[src/rtl/gpp_control_unit.sv]
// gpp_control_unit: instruction sequencer for the 16-bit GPP.
// Fetch/latch/decode/execute FSM with PC, return register, flags, retire count.
module gpp_control_unit #(
    parameter int PC_W  = 9,
    parameter int CNT_W = 16
) (
    input  logic             clk,
    input  logic             rst,
    output logic [PC_W-1:0]  imem_addr,
    input  logic [15:0]      imem_rdata,
    output logic [15:0]      line_data,
    input  logic [1:0]       instr_type,
    input  logic [5:0]       opcode,
    input  logic [1:0]       reg_x_or_y,
    input  logic [PC_W-1:0]  address_to_go,
    output logic             mem_req,
    output logic             mem_we,
    input  logic             mem_ready,
    output logic             alu_start,
    input  logic             alu_done,
    input  logic [3:0]       alu_flags,
    output logic             reg_x_we,
    output logic             reg_y_we,
    output logic [3:0]       flags,
    output logic [PC_W-1:0]  pc,
    output logic             halted,
    output logic [CNT_W-1:0] instr_count
);

    typedef enum logic [2:0] {
        S_FETCH,
        S_LATCH,
        S_DECODE,
        S_EXEC,
        S_MEM,
        S_ALU_WAIT,
        S_HALT
    } state_t;

    localparam logic [5:0] OP_STR  = 6'd2;
    localparam logic [5:0] OP_BRZ  = 6'd3;
    localparam logic [5:0] OP_BRN  = 6'd4;
    localparam logic [5:0] OP_BRC  = 6'd5;
    localparam logic [5:0] OP_BRV  = 6'd6;
    localparam logic [5:0] OP_BRA  = 6'd7;
    localparam logic [5:0] OP_CALL = 6'd8;
    localparam logic [5:0] OP_RET  = 6'd9;

    localparam logic [1:0] T_MEM = 2'b01;
    localparam logic [1:0] T_BR  = 2'b10;
    localparam logic [1:0] T_ALU = 2'b11;

    state_t            r_state;
    logic [PC_W-1:0]   r_ret;

    logic [PC_W-1:0]   w_pc_inc;
    logic [CNT_W-1:0]  w_cnt_inc;
    logic              w_taken;
    logic [PC_W-1:0]   w_br_pc;
    logic              w_sel_x;
    logic              w_sel_y;

    // Wrapping increments; pc rolls 511 -> 0 at the default width.
    assign w_pc_inc  = pc + {{(PC_W-1){1'b0}}, 1'b1};
    assign w_cnt_inc = instr_count + {{(CNT_W-1){1'b0}}, 1'b1};
    assign imem_addr = pc;

    // Only the 01/10 encodings name a register; 00/11 write nothing.
    assign w_sel_x = (reg_x_or_y == 2'b01);
    assign w_sel_y = (reg_x_or_y == 2'b10);

    // Branch condition from latched flags {Z,N,C,V}.
    always_comb begin
        w_taken = 1'b0;
        case (opcode)
            OP_BRZ:  w_taken = flags[3];
            OP_BRN:  w_taken = flags[2];
            OP_BRC:  w_taken = flags[1];
            OP_BRV:  w_taken = flags[0];
            OP_BRA:  w_taken = 1'b1;
            OP_CALL: w_taken = 1'b1;
            default: w_taken = 1'b0;
        endcase
    end

    // Next pc for a branch: RET uses the saved return address.
    always_comb begin
        w_br_pc = w_pc_inc;
        if (opcode == OP_RET) begin
            w_br_pc = r_ret;
        end else if (w_taken) begin
            w_br_pc = address_to_go;
        end
    end

    // Sequencing FSM with all outputs registered.
    always_ff @(posedge clk) begin
        if (rst) begin
            r_state     <= S_FETCH;
            r_ret       <= '0;
            pc          <= '0;
            line_data   <= '0;
            flags       <= '0;
            instr_count <= '0;
            mem_req     <= 1'b0;
            mem_we      <= 1'b0;
            alu_start   <= 1'b0;
            reg_x_we    <= 1'b0;
            reg_y_we    <= 1'b0;
            halted      <= 1'b0;
        end else begin
            alu_start <= 1'b0;
            reg_x_we  <= 1'b0;
            reg_y_we  <= 1'b0;
            case (r_state)
                S_FETCH: begin
                    r_state <= S_LATCH;
                end
                S_LATCH: begin
                    line_data <= imem_rdata;
                    if (imem_rdata[15:10] == 6'd0) begin
                        halted  <= 1'b1;
                        r_state <= S_HALT;
                    end else begin
                        r_state <= S_DECODE;
                    end
                end
                S_DECODE: begin
                    r_state <= S_EXEC;
                end
                S_EXEC: begin
                    case (instr_type)
                        T_MEM: begin
                            mem_req <= 1'b1;
                            mem_we  <= (opcode == OP_STR);
                            r_state <= S_MEM;
                        end
                        T_BR: begin
                            if (opcode == OP_CALL) begin
                                r_ret <= w_pc_inc;
                            end
                            pc          <= w_br_pc;
                            instr_count <= w_cnt_inc;
                            r_state     <= S_FETCH;
                        end
                        T_ALU: begin
                            alu_start <= 1'b1;
                            r_state   <= S_ALU_WAIT;
                        end
                        default: begin
                            pc          <= w_pc_inc;
                            instr_count <= w_cnt_inc;
                            r_state     <= S_FETCH;
                        end
                    endcase
                end
                S_MEM: begin
                    if (mem_ready) begin
                        mem_req <= 1'b0;
                        mem_we  <= 1'b0;
                        if (!mem_we) begin
                            reg_x_we <= w_sel_x;
                            reg_y_we <= w_sel_y;
                        end
                        pc          <= w_pc_inc;
                        instr_count <= w_cnt_inc;
                        r_state     <= S_FETCH;
                    end
                end
                S_ALU_WAIT: begin
                    if (alu_done) begin
                        flags       <= alu_flags;
                        reg_x_we    <= w_sel_x;
                        reg_y_we    <= w_sel_y;
                        pc          <= w_pc_inc;
                        instr_count <= w_cnt_inc;
                        r_state     <= S_FETCH;
                    end
                end
                S_HALT: begin
                    halted <= 1'b1;
                end
                default: begin
                    r_state <= S_FETCH;
                end
            endcase
        end
    end

endmodule

[config.mk]
export PLATFORM = ihp-sg13g2
export DESIGN_NAME = gpp_control_unit
export DESIGN_NICKNAME = d
export VERILOG_FILES = /design/src/rtl/gpp_control_unit.sv
export SDC_FILE = /design/constraint.sdc
export NUM_CORES = 1
export LEC_CHECK = 0
export BUFFER_PORTS_ARGS = -buffer_cell sg13g2_buf_1
export CAP_MARGIN = 40
export CORE_AREA = 20 20 125 139
export CTS_CLUSTER_DIAMETER = 50
export CTS_CLUSTER_SIZE = 5
export DETAILED_ROUTE_END_ITERATION = 8
export DIE_AREA = 0 0 145 159
export GPL_ROUTABILITY_DRIVEN = 0
export PLACE_DENSITY = 0.87
export SYNTH_ARGS = -nofsm -noshare
export SYNTH_HDL_FRONTEND = slang
export SYNTH_SLANG_ARGS = --single-unit
export TNS_END_PERCENT = 1
[constraint.sdc]
create_clock -name clk -period 1.65 [get_ports clk]
set_clock_uncertainty 0.2 [all_clocks]
set_input_delay 0.165 -clock clk [delete_from_list [all_inputs] [get_ports clk]]
set_output_delay 0.165 -clock clk [all_outputs]
set_load 0.05 [all_outputs]
==> results of run 1 <==
final timing paths:
kind                                 from  slack [ps]  cells past startpoint                           end
setup / recovery                 alu_done          50                      8           reg_y_we$_SDFF_PP0_
hold / removal                        rst          10                      3  instr_count[13]$_SDFFE_PP0P_
setup reg to reg  r_state[2]$_SDFFE_PP0P_          90                      5           reg_y_we$_SDFF_PP0_
hold reg to reg       halted$_SDFFE_PP0P_          90                      2           halted$_SDFFE_PP0P_
cell usage in the layout (no fill, tap or decap), types with 14 or more instances in the layout:
cell type,instances
sg13g2_buf_1,130
sg13g2_tiehi,63
sg13g2_dfrbpq_1,62
sg13g2_nand2_1,53
sg13g2_dlygate4sd3_1,44
sg13g2_a21oi_1,42
sg13g2_nor2_1,34
sg13g2_o21ai_1,22
sg13g2_nand4_1,20
sg13g2_nor3_1,20
sg13g2_inv_1,18
sg13g2_buf_8,17
sg13g2_mux2_1,14
per-stage QoR:
step                      hold slack [ps]  worst slack, ps  power (W)  std cells  cell area, µm²
after global routing                 23.6             2.90    0.00390        631            8640
after floorplan                      23.1              194    0.00246        470            6840
after CTS                           0.700              109    0.00379        630            8630
final                                10.2             45.9    0.00377        631            8640
after detailed placement             87.1              132    0.00256        568            7510
after global placement               84.6              200    0.00255        568            7510
state kept, by name, indices dropped and copies added, names as in the netlist:
signal / cells
alu_start: 1
flags: 4
halted: 1
imem_addr: 9
instr_count: 16
line_data: 16
mem_req: 1
mem_we: 1
r_ret: 9
r_state: 3
reg_x_we: 1
reg_y_we: 1
final cells by class:
type                    count  area share
flip-flops and latches     63       0.357
multi-input cells         293       0.335
repair buffers            177       0.198
tie cells                  63      0.0529
clock buffers              17      0.0454
inverters                  17      0.0107
clock inverters             1    0.000630
kinds of logic after synthesis:
family,Yosys count,synth area share
AO/OA/AOI/OAI,76,0.116
XOR/XNOR,12,0.0273
buffers and inverters,51,0.0631
flip-flops,63,0.483
multiplexers,14,0.0398
other,1,0.00114
AND/OR/NAND/NOR,191,0.269
power groups by stage:
stage               sequential (W)  clock (W)  combinational [W]
global route               0.00217    0.00125           0.000481
CTS                        0.00217    0.00118           0.000436
global placement           0.00219          0           0.000367
floorplan                  0.00227          0           0.000187
finish                     0.00217    0.00115           0.000448
detailed placement         0.00219          0           0.000374
worst register-to-register path: stages (launching register included):
cell and delay [ps]:
sg13g2_dfrbpq_1 240, sg13g2_nor2b_2 160, sg13g2_buf_1 140, sg13g2_nand3b_1 160, sg13g2_nor3_1 140, sg13g2_dlygate4sd3_1 410
layer usage:
layer	routed length, µm	track usage	vias to the layer above
Metal5	26	0	-
Metal3	6140	0.130	132
Metal2	8290	0.247	1599
Metal1	-	-	1838
Metal4	780	0.000795	2
Yosys cell counts, types with 2 or more instances:
library cell / instances
sg13g2_mux2_1: 14
sg13g2_a21o_1: 3
sg13g2_a21oi_1: 42
sg13g2_a22oi_1: 2
sg13g2_or2_1: 2
sg13g2_and4_1: 2
sg13g2_buf_1: 22
sg13g2_nand3_1: 13
sg13g2_nand2_1: 53
sg13g2_nand4_1: 20
sg13g2_buf_4: 5
sg13g2_nand3b_1: 7
sg13g2_buf_2: 6
sg13g2_nor2b_1: 14
sg13g2_or4_1: 3
sg13g2_inv_1: 17
sg13g2_nand2b_1: 7
sg13g2_nor3_1: 20
sg13g2_or3_1: 6
sg13g2_dfrbpq_1: 63
sg13g2_o21ai_1: 22
sg13g2_a221oi_1: 5
sg13g2_and3_1: 2
sg13g2_a21oi_2: 2
sg13g2_and2_1: 2
sg13g2_nor4_1: 2
sg13g2_xnor2_1: 10
sg13g2_xor2_1: 2
sg13g2_nor2_1: 34
what timing repair did:
item,in CTS,in global routing
setup buffers,0,1
hold buffers,44,0
endpoints found under the hold margin,37,0
endpoints found under the setup margin,0,1
gates resized for setup,0,2
==> results.txt, run 1 <==
The combinational cell fraction of total power is 0.119. The synthesized area per cell is 15.7 µm², and the number of buffers and inverters on the critical path is 4. TritonCTS built the clock tree. Synthesis produced a netlist whose cell count is 408.

The signal arrival time at the worst endpoint is 1610 ps. Of all nets on the critical path, the largest fanout is 7. The number of antenna violations at the first check in global routing is 0. The total via count in the routed design is 3571, and the core area is 0.0119 mm². Setup total negative slack on the finished layout was measured at 0 ps. For this run, the slowest stage of the critical path takes 410 ps. The run gives 0.538 as the effective utilization at floorplan. Entering global routing, the biggest net connects 17 pins.

Before antenna repair, the detailed router went through 4 iterations. The area growth from synthesis to layout is 35.3%. Synthesis inferred 63 register bits. The netlist uses 35 different library cells.

The internal power summed over all cells was 0.00303 W. The I/O pin count was 103. IR analysis of the VDD net gives a maximum drop of 6850 µV. For the die footprint, the log shows 0.0231 mm². STA classifies the critical path endpoint as a flip-flop. CTS saw 63 sinks. Based on the critical path, the design can be clocked at up to 623 MHz.

The final hold violation count was 0; the detailed placer's ending HPWL was 10900 µm. Ranked by total cell area, the synthesized netlist is headed by sg13g2_dfrbpq_1, sg13g2_nand2_1, sg13g2_a21oi_1, sg13g2_mux2_1, sg13g2_nor2_1. The first global-routing pass estimated 23700 µm of wire. In the final design database the tool counted 675 nets. The H-tree was split into 4 levels. The area fraction of the dominant cell type after synthesis is 0.483, and the height of the die is 159 µm. The fraction of final layout cells with drive strength greater than 1 came out at 0.0444. The number of fill cells is 541. The flow ran to the end, but the final reports show violations. The tree is rooted in a sg13g2_buf_4.

STA classifies the critical path startpoint as an input port. The run gives 0.000740 W as the net load switching power. The largest individual stage delay along the critical path comes from the cell sg13g2_dlygate4sd3_1. In the routed design, unresolved DRC markers number 0.

The power share of the sequential group was 0.576; the power per cell area was 437 mW/mm². The tools report the fraction of the core area covered by cells at the end of the flow as 0.728. The later-pin clock latency in the skew report is 330 ps. Among all flip-flop cells after synthesis, the most frequent one is sg13g2_dfrbpq_1.

Walking the worst path, the cells encountered are dlygate4sd3_1, buf_1, nand2_2, buf_1, o21ai_1, nand3b_1, nor3_1, dlygate4sd3_1. Global routing finished with a remaining overflow of 0. After the first detailed-routing iteration, the DRC count stood at 226.

The tools report the number of pins with negative max-slew slack in the final report as 0. The worst relative slew slack is 0.842, and the number of failing setup endpoints in the final timing report is 0. The switching part of the total power came out at 0.196. The final reports fail on max-fanout violations. Setup repair after global routing left no endpoint under its margin. The die width was 145 µm; the number of warnings issued by yosys was 1. The maximum clock path buffer count was 2; the measured slew at the worst slew-check pin was 397 ps. The post-route antenna net violation count was 0. Summed over all layers, the routed wires come to 15200 µm. The max-fanout violation count was 1. Dominant cell type by area after synthesis: sg13g2_dfrbpq_1. At the worst endpoint, the required time is 1660 ps.

The tightest min-delay check is of the in -> reg type. The classification of the worst setup path was in -> reg. The global router's overall resource usage was 0.0910.

The run gives 0.00309 mm² as the total area of sequential cells. The clock buffer count from CTS is 17. The final worst-path cycle share is 0.972, and the count of antenna diodes in the layout is 0. Input and output buffers added on the ports amount to 102. The flow inserted 0 tap cells.

Grouping stages by cell kind, the critical path spends the most delay in buffers and inverters. For this design the static power due to leakage is 257 nW. The row count is 30, and the clock period minus worst slack is 1600 ps. Dividing the detail-routed via count by the number of cells gives 5.66. For the share of power burned in the clock network, the log shows 0.305. The via count of the first global-routing pass is 3514.

The tools report the proportion of synthesized chip area in sequential cells as 0.483. The detail-routed net length per standard cell is 24.1 µm. The run gives 0.00289 mm² as the footprint of the multi-input gates. Clock-pin slew was measured on the worst setup and hold paths at 30 ps. The tool flagged a number of max-cap violations equal to 0. The cell area that synthesis handed to floorplanning was 0.00639 mm².
(Power assumes the default switching activity.)
==> inputs of run 2 (changes only) <==
==> constraint.sdc (replaced) <==
create_clock -name clk -period 1.65 [get_ports clk]
set_clock_uncertainty 0.2 [all_clocks]
set_input_delay 0 -clock clk [delete_from_list [all_inputs] [get_ports clk]]
set_output_delay 0 -clock clk [all_outputs]
set_load 0.05 [all_outputs]
==> run 2 against run 1 <==
Register-to-register slack got worse by 30 ps. Critical endpoint is now imem_addr[0]$_SDFFE_PP0P_. Wire length up 6.6%. Maximum frequency shrank 2.4%. The flow still finishes with violations (max-fanout violations). Die area unchanged. Clock power barely moved. Global-route usage is 0.60 points higher. Critical path depth is 1 lower.
==> results.txt, run 2 (synthesized netlist as in run 1, its figures left out) <==
The run finished, with violations left. The final reports fail on max-fanout violations. The maximum clock frequency came out at 609 MHz. Setup repair after global routing could not meet its margin everywhere.

The tools report the max capacitance violation total as 0. The placement-stage worst setup slack was 170 ps. Using the TritonRoute via totals, the vias-per-cell ratio works out to 5.93. The H-tree depth is 4.

The tools report the root buffer selected by CTS as sg13g2_buf_4. The final hold violation count is 0, and the wire length of the first global-routing pass is 25200 µm. Overall power consumption after layout is estimated at 0.00379 W. The maximum net fanout on the critical path came out at 5. The tools report the number of standard cells in the layout, taps in and fillers out as 641. The floorplan step set the die height to 159 µm.

The run gives 17 as the maximum number of pins on one net before global-route repair. The count of antenna diodes in the layout is 0. The logs give 685 for the post-layout net count and 568 for the instance count after placement with tap cells included. The largest registers in the layout are instr_count x16, line_data x16. The switching part of the total power was 0.199; the final worst-path setup slack was 7.20 ps.

The tools report the number of failing setup endpoints in the final timing report as 0. The number of buffers added on ports is 102. Leaving out fill and tap cells, the most frequent cells in the layout are sg13g2_buf_1, sg13g2_tiehi, sg13g2_dfrbpq_1, sg13g2_nand2_1, sg13g2_dlygate4sd3_1.

The logs give 11300 µm for the detailed placer's ending HPWL and 0 for the post-route antenna net violation count. Counting the buffers created by CTS gives 17. The signal arrival time at the worst endpoint is 1620 ps, and the share of power burned in the clock network is 0.306.

The tools report the internal power summed over all cells as 0.00304 W. The run gives 0.121 as the combinational cell fraction of total power. The logs give 4920 µV for the worst voltage drop across the vdd grid and 63 for the number of sinks driven by the clock tree.

From synthesis to final layout, the design area changed by 37.7%. The run gives 16200 µm as the final wirelength. The element type at the critical path start is an input port.

After the first detailed-routing iteration, the DRC count stood at 267. The logs give 3674 for the via count of the first global-routing pass and 0.00309 mm² for the total area of sequential cells. Worst relative slew slack: 0.883. In this run the count of I/O pins placed on the die edge is 103.

Clock-pin slew was measured on the worst setup and hold paths at 30 ps. The die width is 145 µm, and the later-pin clock latency in the skew report is 330 ps. Dividing the detail-routed wire length by the instance count gives 25.3 µm. TritonCTS built the clock tree. STA classifies the critical path endpoint as a flip-flop. The tools report the total via count in the routed design as 3799. Power share of the sequential group: 0.573. At the worst endpoint, the required time is 1630 ps. The tools report the number of fill cells as 522.

The library cell used most frequently in the layout, excluding fill and tap cells, is sg13g2_buf_1. Power spread over the standard cell area amounts to 431 mW/mm². The row count is 30, and the core area is 0.0119 mm². The critical path is of the in -> reg type.

The global router's overall resource usage is 0.0971. The effective utilization at floorplan is 0.538, and the measured slew at the worst slew-check pin is 293 ps. The tools report the remaining global-route overflow as 0. The analysis attributes to cell leakage a power of 251 nW. The number of antenna violations at the first check in global routing was 0; the tap cell count was 0. After detailed routing, the number of remaining DRC violations is 0. The clock period minus worst slack was 1640 ps. The analysis attributes to net switching a power of 0.000754 W.

The logs give 0.00291 mm² for the footprint of the multi-input gates and 0.0231 mm² for the die footprint. No sink is reached through more buffers than the 2 on the longest clock path. The fraction of final layout cells with drive strength greater than 1 came out at 0.0515. The detailed-routing iteration count for the pre-antenna-repair pass is 4, and the final worst-path cycle share is 0.996. The number of pins with negative max-slew slack in the final report is 0, and the max-fanout violation count is 1. The worst hold path belongs to the class in -> reg.
-- run 2: changes by cell type in the layout (fill, tap and decap cells not counted), sizes merged --
cell,previous run,this run
dlygate4sd3,44,51
buf,150,152
dlygate4sd2,0,1
-- run 2: area by class of cell --
| cell class | count | area share |
|---|---|---|
| clock buffers | 17 | 0.0446 |
| repair buffers | 187 | 0.210 |
| flip-flops and latches | 63 | 0.351 |
| clock inverters | 1 | 0.000619 |
| tie cells | 63 | 0.0520 |
| inverters | 17 | 0.0105 |
| multi-input cells | 293 | 0.331 |
-- run 2: path summary, 6_finish.rpt --
kind | to | start | slack (ps) | cells past startpoint
hold / removal | r_ret[8]$_SDFFE_PP0P_ | opcode[2] | 3 | 7
setup reg to reg | mem_we$_SDFFE_PP0P_ | r_state[0]$_SDFFE_PP0P_ | 60 | 6
setup / recovery | imem_addr[0]$_SDFFE_PP0P_ | opcode[5] | 7 | 7
hold reg to reg | r_ret[0]$_SDFFE_PP0P_ | r_ret[0]$_SDFFE_PP0P_ | 100 | 2
-- run 2: power groups by stage --
stage	Combinational (W)	Clock (W)	Sequential (W)
floorplan	0.000187	0	0.00227
global placement	0.000369	0	0.00219
detailed placement	0.000378	0	0.00219
CTS	0.000443	0.00118	0.00217
global route	0.000493	0.00125	0.00218
finish	0.000461	0.00116	0.00217
-- run 2: repair_timing --
action,CTS,global route
endpoints found under the hold margin,46,0
setup endpoints to repair,0,14
setup buffers,0,3
gates resized for setup,0,8
hold buffers,52,0
-- run 2: routing by layer --
metal	wire length [µm]	GRT usage	vias up
Metal5	1	0	-
Metal4	1210	0.00557	2
Metal3	6470	0.133	194
Metal2	8560	0.268	1743
Metal1	-	-	1860
-- run 2: stage by stage --
| step | hold slack, ps | setup TNS [ps] | utilization | instance area (µm²) |
|---|---|---|---|---|
| after global placement | -68.3 | 0 | 0.632 | 7500 |
| final | 2.68 | 0 | 0.741 | 8790 |
| after detailed placement | -61.0 | 0 | 0.632 | 7500 |
| after CTS | 0.0429 | 0 | 0.737 | 8750 |
| after global routing | 10.8 | -75.0 | 0.741 | 8790 |
| after floorplan | -142 | 0 | - | 6840 |
-- run 2: critical path, stage by stage --
cell	delay, ps
sg13g2_dlygate4sd3_1	380
sg13g2_buf_1	90
sg13g2_nor3_2	180
sg13g2_dlygate4sd3_1	430
sg13g2_and4_1	250
sg13g2_a221oi_1	110
sg13g2_a221oi_1	170
